===== src/rtl/stream_mux_rr_if.sv =====
// Purpose : bundle of the stream mux handshake and data signals (select, inputs, registered output).
// Latency : n/a (wiring only).
// Backpressure: n/a; in_ready/out_ready carry the flow control between the two sides.
//
// Ports (all inside the interface):
//   mode, sel         channel selection controls (driven by the user side)
//   in_valid/in_data  NUM_CH producer streams, channel k at in_data[k*WIDTH +: WIDTH]
//   in_ready          per-channel ready from the mux
//   out_valid/out_data/out_ch  registered output beat and its source channel
//   out_ready         consumer accept
// Modports: master = producers/consumer side, slave = the mux.
interface stream_mux_rr_if #(
    parameter int WIDTH  = 4,
    parameter int NUM_CH = 4,
    parameter int SEL_W  = 2
);
    logic                      mode;
    logic [SEL_W-1:0]          sel;
    logic [NUM_CH-1:0]         in_valid;
    logic [NUM_CH*WIDTH-1:0]   in_data;
    logic [NUM_CH-1:0]         in_ready;
    logic                      out_valid;
    logic [WIDTH-1:0]          out_data;
    logic [SEL_W-1:0]          out_ch;
    logic                      out_ready;

    modport master (
        output mode, sel, in_valid, in_data, out_ready,
        input  in_ready, out_valid, out_data, out_ch
    );

    modport slave (
        input  mode, sel, in_valid, in_data, out_ready,
        output in_ready, out_valid, out_data, out_ch
    );
endinterface


===== src/rtl/stream_mux_rr.sv =====
// Purpose : N-channel stream mux, fixed select (mode=0) or round-robin (mode=1), one-entry output register.
// Latency : 1 cycle from the accepting edge to out_valid/out_data/out_ch.
// Backpressure: out_valid && !out_ready holds the output register and drops every in_ready.
//
// Ports:
//   clk    rising-edge clock
//   rst_n  asynchronous active-low reset
//   bus    stream_mux_rr_if.slave: mode, sel, in_valid, in_data, out_ready in;
//          in_ready (combinational), out_valid, out_data, out_ch (registered) out
module stream_mux_rr #(
    parameter int WIDTH  = 4,
    parameter int NUM_CH = 4,
    parameter int SEL_W  = 2
) (
    input  logic            clk,
    input  logic            rst_n,
    stream_mux_rr_if.slave  bus
);
    // Channel vectors are padded up to a power of two so that any sel value,
    // including ones >= NUM_CH, indexes a real bit that reads as "not valid".
    localparam int CH_SLOTS = 1 << SEL_W;

    logic [CH_SLOTS-1:0] valid_ext;
    logic [WIDTH-1:0]    ch_dat [CH_SLOTS];

    // Output register and round-robin pointer.
    logic                out_valid_q, out_valid_d;
    logic [WIDTH-1:0]    out_data_q,  out_data_d;
    logic [SEL_W-1:0]    out_ch_q,    out_ch_d;
    logic [SEL_W-1:0]    last_q,      last_d;

    // Arbitration results.
    logic                fix_vld;
    logic                rr_vld;
    logic [SEL_W-1:0]    rr_idx;
    logic [SEL_W-1:0]    cand;
    logic                grant_vld;
    logic [SEL_W-1:0]    grant_idx;
    logic                load;
    logic                take;
    logic [NUM_CH-1:0]   in_ready_vec;

    always_comb begin
        valid_ext               = '0;
        valid_ext[NUM_CH-1:0]   = bus.in_valid;
    end

    for (genvar k = 0; k < CH_SLOTS; k++) begin : g_slot
        if (k < NUM_CH) begin : g_used
            assign ch_dat[k] = bus.in_data[k*WIDTH +: WIDTH];
        end else begin : g_pad
            assign ch_dat[k] = '0;
        end
    end

    // Grant selection. Round-robin scans last+1 .. last+NUM_CH (mod NUM_CH),
    // so the channel that won last is considered last again.
    always_comb begin
        fix_vld = valid_ext[bus.sel];
        rr_vld  = 1'b0;
        rr_idx  = '0;
        cand    = '0;
        for (int i = 1; i <= NUM_CH; i++) begin
            cand = SEL_W'((int'(last_q) + i) % NUM_CH);
            if (!rr_vld && valid_ext[cand]) begin
                rr_vld = 1'b1;
                rr_idx = cand;
            end
        end
        grant_vld = bus.mode ? rr_vld : fix_vld;
        grant_idx = bus.mode ? rr_idx : bus.sel;
    end

    // The output stage may load whenever it is empty or its beat leaves this cycle.
    assign load = !out_valid_q || bus.out_ready;
    assign take = load && grant_vld;

    always_comb begin
        in_ready_vec = '0;
        for (int k = 0; k < NUM_CH; k++) begin
            in_ready_vec[k] = take && (grant_idx == SEL_W'(k));
        end
    end

    // Next-state: a load with no grant only drains out_valid; data and channel
    // keep their last values so a consumer peeking at them sees no glitch.
    always_comb begin
        out_valid_d = out_valid_q;
        out_data_d  = out_data_q;
        out_ch_d    = out_ch_q;
        last_d      = last_q;
        if (load) begin
            out_valid_d = grant_vld;
            if (grant_vld) begin
                out_data_d = ch_dat[grant_idx];
                out_ch_d   = grant_idx;
                // Fixed-select transfers leave the pointer alone so that
                // round-robin fairness resumes where it stopped.
                if (bus.mode) begin
                    last_d = grant_idx;
                end
            end
        end
    end

    always_ff @(posedge clk or negedge rst_n) begin
        if (!rst_n) begin
            out_valid_q <= 1'b0;
            out_data_q  <= '0;
            out_ch_q    <= '0;
            last_q      <= SEL_W'(NUM_CH - 1);
        end else begin
            out_valid_q <= out_valid_d;
            out_data_q  <= out_data_d;
            out_ch_q    <= out_ch_d;
            last_q      <= last_d;
        end
    end

    assign bus.in_ready  = in_ready_vec;
    assign bus.out_valid = out_valid_q;
    assign bus.out_data  = out_data_q;
    assign bus.out_ch    = out_ch_q;

endmodule


===== src/flat_wrapper.sv =====
// flat-port wrapper written by rule: the top's interface ports become plain ports
module stream_mux_rr_flat 
#(
    parameter int WIDTH  = 4,
    parameter int NUM_CH = 4,
    parameter int SEL_W  = 2
)
  (clk, rst_n, bus_mode, bus_sel, bus_in_valid, bus_in_data, bus_out_ready, bus_in_ready, bus_out_valid, bus_out_data, bus_out_ch);
  stream_mux_rr_if #(.WIDTH(WIDTH), .NUM_CH(NUM_CH), .SEL_W(SEL_W)) bus_i ();
  input  logic clk;
  input  logic rst_n;
  input wire logic [$bits(bus_i.mode)-1:0] bus_mode;
  input wire logic [$bits(bus_i.sel)-1:0] bus_sel;
  input wire logic [$bits(bus_i.in_valid)-1:0] bus_in_valid;
  input wire logic [$bits(bus_i.in_data)-1:0] bus_in_data;
  input wire logic [$bits(bus_i.out_ready)-1:0] bus_out_ready;
  output wire logic [$bits(bus_i.in_ready)-1:0] bus_in_ready;
  output wire logic [$bits(bus_i.out_valid)-1:0] bus_out_valid;
  output wire logic [$bits(bus_i.out_data)-1:0] bus_out_data;
  output wire logic [$bits(bus_i.out_ch)-1:0] bus_out_ch;
  assign bus_i.mode = bus_mode;
  assign bus_i.sel = bus_sel;
  assign bus_i.in_valid = bus_in_valid;
  assign bus_i.in_data = bus_in_data;
  assign bus_i.out_ready = bus_out_ready;
  assign bus_in_ready = bus_i.in_ready;
  assign bus_out_valid = bus_i.out_valid;
  assign bus_out_data = bus_i.out_data;
  assign bus_out_ch = bus_i.out_ch;
  stream_mux_rr #(.WIDTH(WIDTH), .NUM_CH(NUM_CH), .SEL_W(SEL_W)) u_core (.clk(clk), .rst_n(rst_n), .bus(bus_i));
endmodule

===== config.mk =====
export PLATFORM = ihp-sg13g2
export DESIGN_NAME = stream_mux_rr_flat
export DESIGN_NICKNAME = d
export VERILOG_FILES = /design/src/rtl/stream_mux_rr_if.sv /design/src/rtl/stream_mux_rr.sv /design/src/flat_wrapper.sv
export SDC_FILE = /design/constraint.sdc
export NUM_CORES = 1
export LEC_CHECK = 0
export BUFFER_PORTS_ARGS = -buffer_cell sg13g2_buf_4
export CAP_MARGIN = 20
export CORE_AREA = 35 35 98 101
export CTS_CLUSTER_DIAMETER = 50
export DETAILED_ROUTE_END_ITERATION = 16
export DIE_AREA = 0 0 133 136
export SKIP_LAST_GASP = 1
export SLEW_MARGIN = 30
export SYNTH_ARGS = -nofsm -noshare
export SYNTH_HDL_FRONTEND = slang
export SYNTH_SLANG_ARGS = --single-unit
export TNS_END_PERCENT = 100

===== constraint.sdc =====
create_clock -name clk -period 1.6 [get_ports clk]
set_clock_uncertainty 0.05 [all_clocks]
set_input_delay 0.16 -clock clk [delete_from_list [all_inputs] [get_ports clk]]
set_output_delay 0.16 -clock clk [all_outputs]
set_load 0.005 [all_outputs]

==> run summary, run 1 <==
DIE
----------------------------------------------------------------------------------------
Tap Cells                                                                              0
Boundary Pins                                                                         37
Core footprint                                                              0.003803 mm^2
Chip height                                                                       136 um
Standard-cell row count                                                               16
Initial core utilization                                                          33.35%
DIE AREA                                                                    0.01809 mm^2
Die outline width                                                                 133 um

SETUP PATH
----------------------------------------------------------------------------------------
CP endpoint kind                                                             output port
Number of cells on the worst reg-to-reg path                                           6
Crit path capture                                                           bus_in_ready[1]
Crit start category                                                            flip-flop
Maximum net fanout on the critical path                                                8
Setup Crit Path Kind                                                          reg -> out
Beginning of the critical path                                              u_core.last_q[1]
Worst flop-to-flop path endpoint                                            u_core.bus.out_data[3]
Required time worst endpoint                                                     1.39 ns
Setup slack on the worst flop-to-flop path                                       0.27 ns
Crit path DAT                                                                    1.25 ns
Launching point of the worst reg2reg path                                   u_core.last_q[0]

PLACEMENT
----------------------------------------------------------------------------------------
Number of port buffers                                                                36
Cell Area, Placed                                                           0.001782 mm^2
Last weighted congestion value of the routability-driven placer                   0.5177
Post-Place Worst Slack                                                         0.2557 ns
Total half-perimeter wirelength after legalization and detailed placement       3.331 mm

CLOCK NETWORK
----------------------------------------------------------------------------------------
Number of clock sinks                                                                  9
H-tree Lvls                                                                            1
Clock tree from TritonCTS                                                          built
Total CTS buffers                                                                      3
Insertion delay to the later sink of the worst-skew pair                         0.16 ns
Total setup buffers inserted after CTS                                                 0
Max Buffers Root-to-Sink                                                               2
Hold-fix buffers, CTS                                                                  0
Number of instances resized during post-cts repair                                     0
Clk slew on worst S/H paths                                                      0.06 ns
Cell at the root of the clock tree                                          sg13g2_buf_2

OUTCOME
----------------------------------------------------------------------------------------
Result of the run                                                           finished, final reports clean

FINAL LAYOUT
----------------------------------------------------------------------------------------
Most frequent standard cell in the layout excluding fill and tap cells      sg13g2_buf_4
Count of inserted antenna diode cells                                                  0
Growth of design area from synthesis to finish                                    43.06%
Cell area after layout                                                      0.001814 mm^2
Commonest non-fill, non-tap cells in the layout                             sg13g2_buf_4 (36), sg13g2_o21ai_1 (13), sg13g2_dfrbpq_1 (9), sg13g2_and2_1 (8), sg13g2_nand2_1 (8)
Count of nets after finishing                                                        154
Proportion of layout cells with a drive suffix above 1                            33.07%

LOGIC SYNTHESIS
----------------------------------------------------------------------------------------
Post-synthesis sequential element count                                                9
Avg Synthesized Cell Area                                                     14.92 um^2
Dominant register cell in the synthesized netlist                           sg13g2_dfrbpq_1
Cells after synthesis                                                                 85
Part of the Yosys area used for sequential elements                               34.76%
Number of unique standard cell types used by synthesis                                24
Synthesized netlist net count                                                        111
Warnings from Yosys                                                                    1
Area of the mapped netlist                                                  0.001268 mm^2

TIMING
----------------------------------------------------------------------------------------
Accumulated negative setup slack                                                    0 ns
Worst-case setup margin in the final layout                                    0.1378 ns
Highest Clock Rate                                                             683.9 MHz
Worst-Margin Slew                                                              0.2545 ns
Relative slew slack                                                               89.85%
Final worst path period share                                                     91.38%
Final setup violation count                                                            0
Unrepaired setup endpoints after global routing                                    false
Max-slew violation total from the final report                                         0
Final critical path time including I/O delays and setup                         1.462 ns
Max-fanout violation count                                                             0
Count of endpoints failing hold in the final timing report                             0

GRT
----------------------------------------------------------------------------------------
Number of antenna violations at the first check in global routing                      0
Maximum number of pins on one net before global-route repair                           9
Number of global-route vias before repair                                            761
Global-route wire length before repair                                          5.428 mm
Global Route Usage Sum                                                            2.823%
Overall overflow remaining after global route                                          0

ROUTING
----------------------------------------------------------------------------------------
Routed length per instance                                                      29.45 um
Drt first pass iters                                                                   4
Routed via count                                                                     733
DRT Wirelength                                                                  3.740 mm
Residual antenna-violating net count after detailed routing                            0
Via density per instance                                                           5.772
DRC marker count from the first detailed-route iteration                              32
Post-route DRC                                                                         0

FLOW RUN
----------------------------------------------------------------------------------------
Max-cap violations                                                                     0

POWER AND IR DROP
----------------------------------------------------------------------------------------
Pwr Density                                                                 464.0 mW/mm^2
Maximum ir drop on the vdd rail                                               0.001858 V
Static Leak                                                                     137.5 nW

MIN PATH
----------------------------------------------------------------------------------------
HP Class                                                                     in -> async

-- worst max-delay path, cell delays in order, from the launching register on --
cell             delay (ns)
sg13g2_dfrbpq_1        0.27
sg13g2_and2_1          0.12
sg13g2_a22oi_1         0.08
sg13g2_a221oi_1        0.17
sg13g2_mux2_1          0.21
sg13g2_nor2b_1         0.13
sg13g2_buf_4           0.11
-- cells in the mapped netlist (all sizes together), types with 2 or more instances --
| library cell | number | area (um^2) |
|---|---|---|
| nand2 | 8 | 58.06 |
| and2 | 8 | 72.58 |
| a21oi | 6 | 54.43 |
| a221oi | 6 | 87.09 |
| nor2 | 5 | 36.29 |
| o21ai | 13 | 117.9 |
| inv | 2 | 10.89 |
| dfrbpq | 9 | 440.9 |
| buf | 2 | 38.10 |
| or2 | 2 | 19.96 |
| nor2b | 3 | 30.84 |
| nand2b | 7 | 68.95 |
| mux2 | 7 | 127.0 |
-- routing by layer --
| metal | vias to the layer above | wire length, um | track usage, % |
|---|---|---|---|
| Metal1 | 400 | - | - |
| Metal2 | 325 | 2101 | 7.201 |
| Metal3 | 8 | 1618 | 4.417 |
| Metal4 | 0 | 20 | 0 |
| Metal5 | - | 0 | 0 |
-- kinds of logic after synthesis --
family                 count (synthesis)  synth area share, %
buffers and inverters                  4                3.863
AND/OR/NAND/NOR                       37                26.04
flip-flops                             9                34.76
multiplexers                           8                13.02
AO/OA/AOI/OAI                         27                22.32
-- metrics by stage --
| step | hold WS [ns] | instances | total power (W) | utilization (%) |
|---|---|---|---|---|
| 2_1_floorplan | 0.2070 | 85 | 0.0006109 | - |
| 3_3_place_gp | 0.2287 | 123 | 0.0007598 | 46.85 |
| 3_5_place_dp | 0.2306 | 123 | 0.0007640 | 46.85 |
| 4_1_cts | 0.1276 | 127 | 0.0008511 | 47.71 |
| 5_1_grt | 0.1180 | 127 | 0.0008932 | 47.71 |
| 6_report | 0.1310 | 127 | 0.0008419 | 47.71 |
-- cell type report --
| type | instances | area, um^2 |
|---|---|---|
| Timing Repair Buffer | 40 | 551.6 |
| Clock buffer | 3 | 27.22 |
| Multi-Input combinational cell | 72 | 778.4 |
| Inverter | 2 | 10.89 |
| Sequential cell | 9 | 440.9 |
| Clock inverter | 1 | 5.443 |
| Fill cell | 226 | 1989 |
-- where the power goes --
group | internal, W | switching (W)
Sequential | 0.000394 | 0.0000410
Combinational | 0.000182 | 0.000137
Clock | 0.0000391 | 0.0000486
Total | 0.000615 | 0.000226
-- flip-flops by register name (all words and copies together), names as in the netlist --
register / flops
u_core.bus.out_data: 4
u_core.last_q: 2
u_core.bus.out_ch: 2
u_core.bus.out_valid: 1
-- how the worst min path moves through the flow --
stage	slack (ns)	startpoint	endpoint
5_1_grt	0.12	rst_n	u_core.bus.out_data[2]
6_report	0.13	rst_n	u_core.bus.out_data[2]
3_3_place_gp	0.23	u_core.bus.out_data[2]	u_core.bus.out_data[2]
3_5_place_dp	0.23	u_core.bus.out_data[1]	u_core.bus.out_data[1]
4_1_cts	0.13	rst_n	u_core.bus.out_data[2]
2_1_floorplan	0.21	rst_n	u_core.bus.out_ch[0]
Power figures use the tool's default switching activity.
==> inputs of run 2 (changes only) <==
--- a/config.mk
+++ b/config.mk
@@ -11,6 +11,7 @@
 export CTS_CLUSTER_DIAMETER = 50
 export DETAILED_ROUTE_END_ITERATION = 16
 export DIE_AREA = 0 0 133 136
+export GPL_TIMING_DRIVEN = 0
 export SKIP_LAST_GASP = 1
 export SLEW_MARGIN = 30
 export SYNTH_ARGS = -nofsm -noshare
==> run 2 against run 1 <==
Sequential cell count unchanged. Clock power rose by 1%. Critical path type is now in -> out. Largest power group unchanged. Wire length increased by 5.5%.
==> run summary, run 2 (synthesis results as in run 1) <==
GRT
----------------------------------------------------------------------------------------
Global routing usage on Metal3                                                    4.847%   +0.43 points
Global-route wire length before repair                                          5.961 mm   +9.8%
Grt Metal4 use                                                                        0%   unchanged
Maximum number of pins on one net before global-route repair                           9   unchanged
Metal2 GRT Util                                                                   7.556%   +0.35 points
Number of antenna violations at the first check in global routing                      0   unchanged
Global Route Usage Sum                                                            3.022%   +0.20 points
Number of global-route vias before repair                                            858   +13%
Overall overflow remaining after global route                                          0   unchanged
Most Used Layer, Global Route                                                     Metal2

TIMING
----------------------------------------------------------------------------------------
Highest Clock Rate                                                             664.3 MHz   -2.9%
Relative slew slack                                                               91.10%   +1.3 points
Final setup violation count                                                            0   unchanged
Max-slew violation total from the final report                                         0   unchanged
Worst-case setup margin in the final layout                                   0.09465 ns   -0.04319 ns
Worst-Margin Slew                                                              0.2231 ns   -0.03140 ns
Final worst path period share                                                     94.08%   +2.7 points
Count of endpoints failing hold in the final timing report                             0   unchanged
Unrepaired setup endpoints after global routing                                    false
Final critical path time including I/O delays and setup                         1.505 ns   +0.04319 ns
Max-fanout violation count                                                             0   unchanged

FINAL LAYOUT
----------------------------------------------------------------------------------------
Flip-flop count of the largest register after layout                                   4   unchanged
Final standard cell count with taps included and fillers excluded                    134   +5.5%
Proportion of layout cells with a drive suffix above 1                            36.57%   +3.5 points
Final design utilization                                                          50.43%   +2.7 points
Most frequent standard cell in the layout excluding fill and tap cells      sg13g2_buf_4
Growth of design area from synthesis to finish                                    51.22%
Commonest non-fill, non-tap cells in the layout                             sg13g2_buf_4 (37), sg13g2_o21ai_1 (13), sg13g2_and2_1 (8), sg13g2_nand2_1 (8), sg13g2_dfrbpq_1 (8)
Count of inserted antenna diode cells                                                  0   unchanged
Count of nets after finishing                                                        161   +4.5%
Filler cell count                                                                    238   +5.3%

POWER AND IR DROP
----------------------------------------------------------------------------------------
Static Leak                                                                     130.5 nW   -5.1%
Maximum ir drop on the vdd rail                                               0.001364 V   -27%
Total design power                                                           0.0009100 W   +8.1%
Pwr Density                                                                 474.5 mW/mm^2   +2.3%

DIE
----------------------------------------------------------------------------------------
Initial core utilization                                                          33.35%   unchanged
Die outline width                                                                 133 um   unchanged
DIE AREA                                                                    0.01809 mm^2   unchanged
Tap Cells                                                                              0   unchanged
Boundary Pins                                                                         37   unchanged
Chip height                                                                       136 um   unchanged
Standard-cell row count                                                               16   unchanged
Core footprint                                                              0.003803 mm^2   unchanged

PLACEMENT
----------------------------------------------------------------------------------------
Last weighted congestion value of the routability-driven placer                   0.5228   +0.99%
Total half-perimeter wirelength after legalization and detailed placement       3.431 mm   +3.0%
Number of cells in the design after placement                                        125   +1.6%
Post-Place Worst Slack                                                        -0.1181 ns   -0.3738 ns
Number of port buffers                                                                36   unchanged

FLOW RUN
----------------------------------------------------------------------------------------
Max-cap violations                                                                     0   unchanged

SETUP PATH
----------------------------------------------------------------------------------------
Crit path DAT                                                                    1.30 ns   +0.05 ns
Required time worst endpoint                                                     1.39 ns   about the same
Crit start category                                                           input port
CP endpoint kind                                                             output port
Setup Crit Path Kind                                                           in -> out
Maximum net fanout on the critical path                                                8   unchanged

ROUTING
----------------------------------------------------------------------------------------
Routed via count                                                                     823   +12%
Detail Route Metal4 WL                                                             95 um   +380%
DRT Wirelength                                                                  3.947 mm   +5.5%
Post-route DRC                                                                         0   unchanged
Drt first pass iters                                                                   4   unchanged
Detailed-routed wire length on Metal3                                           1.723 mm   +6.5%
Residual antenna-violating net count after detailed routing                            0   unchanged
DRC marker count from the first detailed-route iteration                              33   +3.1%
Routed length per instance                                                      29.46 um   about the same
Routed length on Metal2                                                         2.128 mm   +1.3%
Via density per instance                                                           6.142   +6.4%

CLOCK NETWORK
----------------------------------------------------------------------------------------
H-tree Lvls                                                                            1   unchanged
Max Buffers Root-to-Sink                                                               2   unchanged
Insertion delay to the later sink of the worst-skew pair                         0.16 ns   about the same
Clk slew on worst S/H paths                                                      0.06 ns   about the same
Total CTS buffers                                                                      3   unchanged
Hold-fix buffers, CTS                                                                  0   unchanged
Number of clock sinks                                                                  9   unchanged
Clock tree from TritonCTS                                                          built
Cell at the root of the clock tree                                          sg13g2_buf_2

MIN PATH
----------------------------------------------------------------------------------------
HP Class                                                                     in -> async

OUTCOME
----------------------------------------------------------------------------------------
Result of the run                                                           finished, final reports clean

run 2: cell count changes in the layout (fill, tap and decap cells not counted), sizes merged:
cell	before	now
buf	43	50
run 2: worst paths after layout:
kind | start | to | slack [ns] | depth (start not counted)
setup / recovery | bus_in_valid[1] | bus_in_ready[0] | 0.09 | 10
hold / removal | rst_n | u_core.bus.out_data[3] | 0.11 | 1
setup reg to reg | u_core.last_q[1] | u_core.bus.out_data[0] | 0.26 | 8
hold reg to reg | u_core.bus.out_data[1] | u_core.bus.out_data[1] | 0.24 | 2
max in group asynchronous | rst_n | u_core.bus.out_valid | 1.09 | 2
min in group clk | bus_mode | u_core.last_q[1] | 0.20 | 3
run 2: layout make-up:
cell class / instances / area, um^2 / share of cell area [%]
clock inverter: 1 / 5.443 / 0.2838
timing repair buffer: 45 / 606.0 / 31.60
multi-input combinational: 72 / 787.5 / 41.06
clock buffer: 3 / 27.22 / 1.419
sequential: 9 / 442.7 / 23.08
buffer: 2 / 38.10 / 1.987
inverter: 2 / 10.89 / 0.5676
run 2: what timing repair did:
| action | CTS | global route |
|---|---|---|
| setup endpoints to repair | 4 | 3 |
| setup buffers | 3 | 2 |
| pin swaps | 1 | 2 |
| resized for setup | 4 | 3 |
| cloned | 0 | 0 |
run 2: metrics by stage:
stage | hold WS [ns] | TNS, ns | area [um^2]
final | 0.1143 | 0 | 1918
after CTS | 0.1161 | 0 | 1883
after detailed placement | 0.2296 | -0.3287 | 1820
after floorplan | 0.2070 | 0 | 1268
after global routing | 0.09750 | 0 | 1918
after global placement | 0.2275 | 0 | 1791
run 2: routing by layer:
layer | vias to the layer above | part of all wire, %
Metal1 | 417 | -
Metal2 | 382 | 54
Metal3 | 24 | 44
Metal4 | 0 | 2.4
Metal5 | - | 0
run 2: critical path, cell delays in order:
cell            delay, ns
sg13g2_buf_4         0.07
sg13g2_buf_2         0.10
sg13g2_mux4_1        0.17
sg13g2_mux2_1        0.12
sg13g2_and2_1        0.10
sg13g2_buf_4         0.09
sg13g2_buf_1         0.16
sg13g2_nand2_1       0.13
sg13g2_nor2_1        0.08
sg13g2_buf_4         0.10
run 2: power breakdown:
group / internal, W / switching (W)
combinational: 0.000228 / 0.000160
sequential: 0.000396 / 0.0000371
clock: 0.0000391 / 0.0000497
==> inputs of run 3 (changes only) <==
--- a/config.mk
+++ b/config.mk
@@ -5,7 +5,7 @@
 export SDC_FILE = /design/constraint.sdc
 export NUM_CORES = 1
 export LEC_CHECK = 0
-export BUFFER_PORTS_ARGS = -buffer_cell sg13g2_buf_4
+export BUFFER_PORTS_ARGS = -buffer_cell sg13g2_buf_2
 export CAP_MARGIN = 20
 export CORE_AREA = 35 35 98 101
 export CTS_CLUSTER_DIAMETER = 50
==> run 3 against run 2 <==
Critical path depth is the same. First-iteration DRC count increased by 91%. Wire length shrank 1.9%. Largest power group unchanged. Die area is the same. Cell area shrank 12%. Non-clock buffer count decreased by 2. Fmax fell by 0.31%. Clock-buffer cell count is the same. Sequential cell count did not move. Sequential share of layout area is 3.1 points higher. Final cell count down 1.5%.
==> run summary, run 3 (synthesis results as in run 1) <==
ROUTING
----------------------------------------------------------------------------------------
Detailed-routed wire length on Metal3                                           1.634 mm   -5.2%
DRC marker count from the first detailed-route iteration                              63   +91%
Detail Route Metal4 WL                                                             74 um   -22%
Post-route DRC                                                                         0   unchanged
Drt first pass iters                                                                   4   unchanged
Residual antenna-violating net count after detailed routing                            0   unchanged
DRT Wirelength                                                                  3.873 mm   -1.9%
Via density per instance                                                           5.879   -4.3%
Routed length on Metal2                                                         2.163 mm   +1.6%
Routed length per instance                                                      29.34 um   -0.39%
Routed via count                                                                     776   -5.7%

POWER AND IR DROP
----------------------------------------------------------------------------------------
Pwr Density                                                                 500.1 mW/mm^2   +5.4%
Maximum ir drop on the vdd rail                                               0.003756 V   +180%
Static Leak                                                                     137.5 nW   +5.4%

TIMING
----------------------------------------------------------------------------------------
Final critical path time including I/O delays and setup                         1.510 ns   +0.004655 ns
Highest Clock Rate                                                             662.2 MHz   -0.31%
Worst-Margin Slew                                                              0.2259 ns   +0.002766 ns
Smallest hold slack                                                            0.1236 ns   +0.009330 ns
Final worst path period share                                                     94.38%   +0.29 points
Count of endpoints failing hold in the final timing report                             0   unchanged
Worst-case setup margin in the final layout                                   0.08999 ns   -0.004655 ns
Relative slew slack                                                               90.99%   -0.11 points
Accumulated negative setup slack                                                    0 ns   unchanged
Max-fanout violation count                                                             0   unchanged
Final setup violation count                                                            0   unchanged
Max-slew violation total from the final report                                         0   unchanged

SETUP PATH
----------------------------------------------------------------------------------------
Launching point of the worst reg2reg path                                   u_core.last_q[0]
Largest stage delay on the critical path                                         0.18 ns   about the same
Family of cells with the greatest summed delay on the critical path         buffers and inverters
Setup Crit Path Kind                                                           in -> out
Maximum net fanout on the critical path                                                8   unchanged
Slowest cell on crit path                                                   sg13g2_a221oi_1
Worst flop-to-flop path endpoint                                            u_core.bus.out_data[2]
CP endpoint kind                                                             output port
List of cells traversed by the critical path                                buf_2, buf_1, nor2b_1, a21oi_1, a221oi_1, mux2_1, buf_8, buf_4, and3_1, buf_2
Crit start category                                                           input port
Cell type with the highest occurrence count on the critical path            sg13g2_buf_2
Setup slack on the worst flop-to-flop path                                       0.32 ns   +0.06 ns
Buffers plus inverters on the worst setup path                                         5   unchanged
Required time worst endpoint                                                     1.39 ns   about the same
Number of cells on the worst reg-to-reg path                                           6   -2
Crit path DAT                                                                    1.30 ns   about the same

CLOCK NETWORK
----------------------------------------------------------------------------------------
Total CTS buffers                                                                      3   unchanged
H-tree Lvls                                                                            1   unchanged
Insertion delay to the later sink of the worst-skew pair                         0.15 ns   about the same
Cell at the root of the clock tree                                          sg13g2_buf_2
Clk slew on worst S/H paths                                                      0.05 ns   about the same
Hold-fix buffers, CTS                                                                  0   unchanged
Max Buffers Root-to-Sink                                                               2   unchanged
Number of clock sinks                                                                  9   unchanged
Clock tree from TritonCTS                                                          built

DIE
----------------------------------------------------------------------------------------
Standard-cell row count                                                               16   unchanged
Boundary Pins                                                                         37   unchanged
DIE AREA                                                                    0.01809 mm^2   unchanged
Core footprint                                                              0.003803 mm^2   unchanged
Initial core utilization                                                          33.35%   unchanged
Die outline width                                                                 133 um   unchanged
Chip height                                                                       136 um   unchanged
Tap Cells                                                                              0   unchanged

FINAL LAYOUT
----------------------------------------------------------------------------------------
Count of nets after finishing                                                        159   -1.2%
Count of inserted antenna diode cells                                                  0   unchanged
Most frequent standard cell in the layout excluding fill and tap cells      sg13g2_buf_2
Register Area                                                                 442.7 um^2   unchanged
Area of the multi-input gates                                                 778.4 um^2   -1.2%
Cell area after layout                                                      0.001689 mm^2   -12%
Filler cell count                                                                    257   +8.0%
Growth of design area from synthesis to finish                                    33.19%
Proportion of layout cells with a drive suffix above 1                            35.61%   -0.96 points
Final design utilization                                                          44.42%   -6.0 points
Flip-flop count of the largest register after layout                                   4   unchanged
Commonest non-fill, non-tap cells in the layout                             sg13g2_buf_2 (40), sg13g2_o21ai_1 (13), sg13g2_and2_1 (8), sg13g2_nand2_1 (8), sg13g2_dfrbpq_1 (8)

GRT
----------------------------------------------------------------------------------------
Overall overflow remaining after global route                                          0   unchanged
Global Route Usage Sum                                                            2.922%   -0.10 points
Number of global-route vias before repair                                            801   -6.6%
Global-route wire length before repair                                          5.702 mm   -4.3%
Number of antenna violations at the first check in global routing                      0   unchanged
Maximum number of pins on one net before global-route repair                           9   unchanged

PLACEMENT
----------------------------------------------------------------------------------------
Post-Place Worst Slack                                                       -0.03933 ns   +0.07873 ns
Last weighted congestion value of the routability-driven placer                   0.5237   +0.17%
Total half-perimeter wirelength after legalization and detailed placement       3.274 mm   -4.6%
Cell Area, Placed                                                           0.001624 mm^2   -11%
Number of port buffers                                                                36   unchanged

MIN PATH
----------------------------------------------------------------------------------------
HP Class                                                                     in -> async

FLOW RUN
----------------------------------------------------------------------------------------
Max-cap violations                                                                     0   unchanged

OUTCOME
----------------------------------------------------------------------------------------
Result of the run                                                           finished, final reports clean

run 3: cell count changes in the layout (fill, tap and decap cells not counted):
cell / change
sg13g2_a21oi_1: +1
sg13g2_buf_4: -35
sg13g2_a21oi_2: -1
sg13g2_buf_1: -2
sg13g2_nor2b_2: -1
sg13g2_buf_2: +36
sg13g2_nor2b_1: +1
sg13g2_buf_8: -1
run 3: timing repair:
item / CTS / global route
setup buffers: 0 / 3
pin swaps: 0 / 1
setup endpoints to repair: 4 / 3
gates resized for setup: 2 / 2
run 3: worst reg2reg max path, stage by stage, from the launching register on:
cell	delay [ns]
sg13g2_dfrbpq_1	0.24
sg13g2_a21oi_1	0.10
sg13g2_a221oi_1	0.23
sg13g2_nand2b_2	0.20
sg13g2_mux2_1	0.19
sg13g2_o21ai_1	0.09
sg13g2_o21ai_1	0.06
run 3: area by class of cell:
class / count / area share [%]
inverters: 2 / 0.6445
clock buffers: 3 / 1.611
repair buffers: 43 / 22.88
clock inverters: 1 / 0.3222
plain buffers: 2 / 2.256
multi-input cells: 72 / 46.08
flip-flops and latches: 9 / 26.21
run 3: how the worst max path moves through the flow:
stage | from | endpoint | depth (start not counted)
floorplan | u_core.last_q[0] | u_core.bus.out_data[1] | 6
detailed placement | bus_in_valid[1] | bus_in_ready[3] | 10
CTS | bus_in_valid[1] | bus_in_ready[3] | 10
global placement | bus_in_valid[1] | bus_in_ready[3] | 8
global route | u_core.last_q[1] | bus_in_ready[3] | 8
finish | bus_in_valid[1] | bus_in_ready[3] | 10
run 3: per-stage QoR:
stage               instances   power, W
detailed placement        125  0.0007422
global route              132  0.0008984
CTS                       129  0.0008352
floorplan                  85  0.0006109
finish                    132  0.0008448
global placement          121  0.0007300
run 3: metal layers:
layer / global-route usage [%] / part of all wire (%) / vias up
Metal5: 0 / 0 / -
Metal4: 0 / 1.9 / 0
Metal3: 4.749 / 42 / 20
Metal2: 7.226 / 56 / 347
Metal1: - / - / 409
run 3: report_power, final:
part / total (W) / switching (W) / internal (W)
clock: 0.0000887 / 0.0000494 / 0.0000391
sequential: 0.000433 / 0.0000367 / 0.000396
combinational: 0.000323 / 0.000150 / 0.000173
total: 0.000845 / 0.000236 / 0.000609
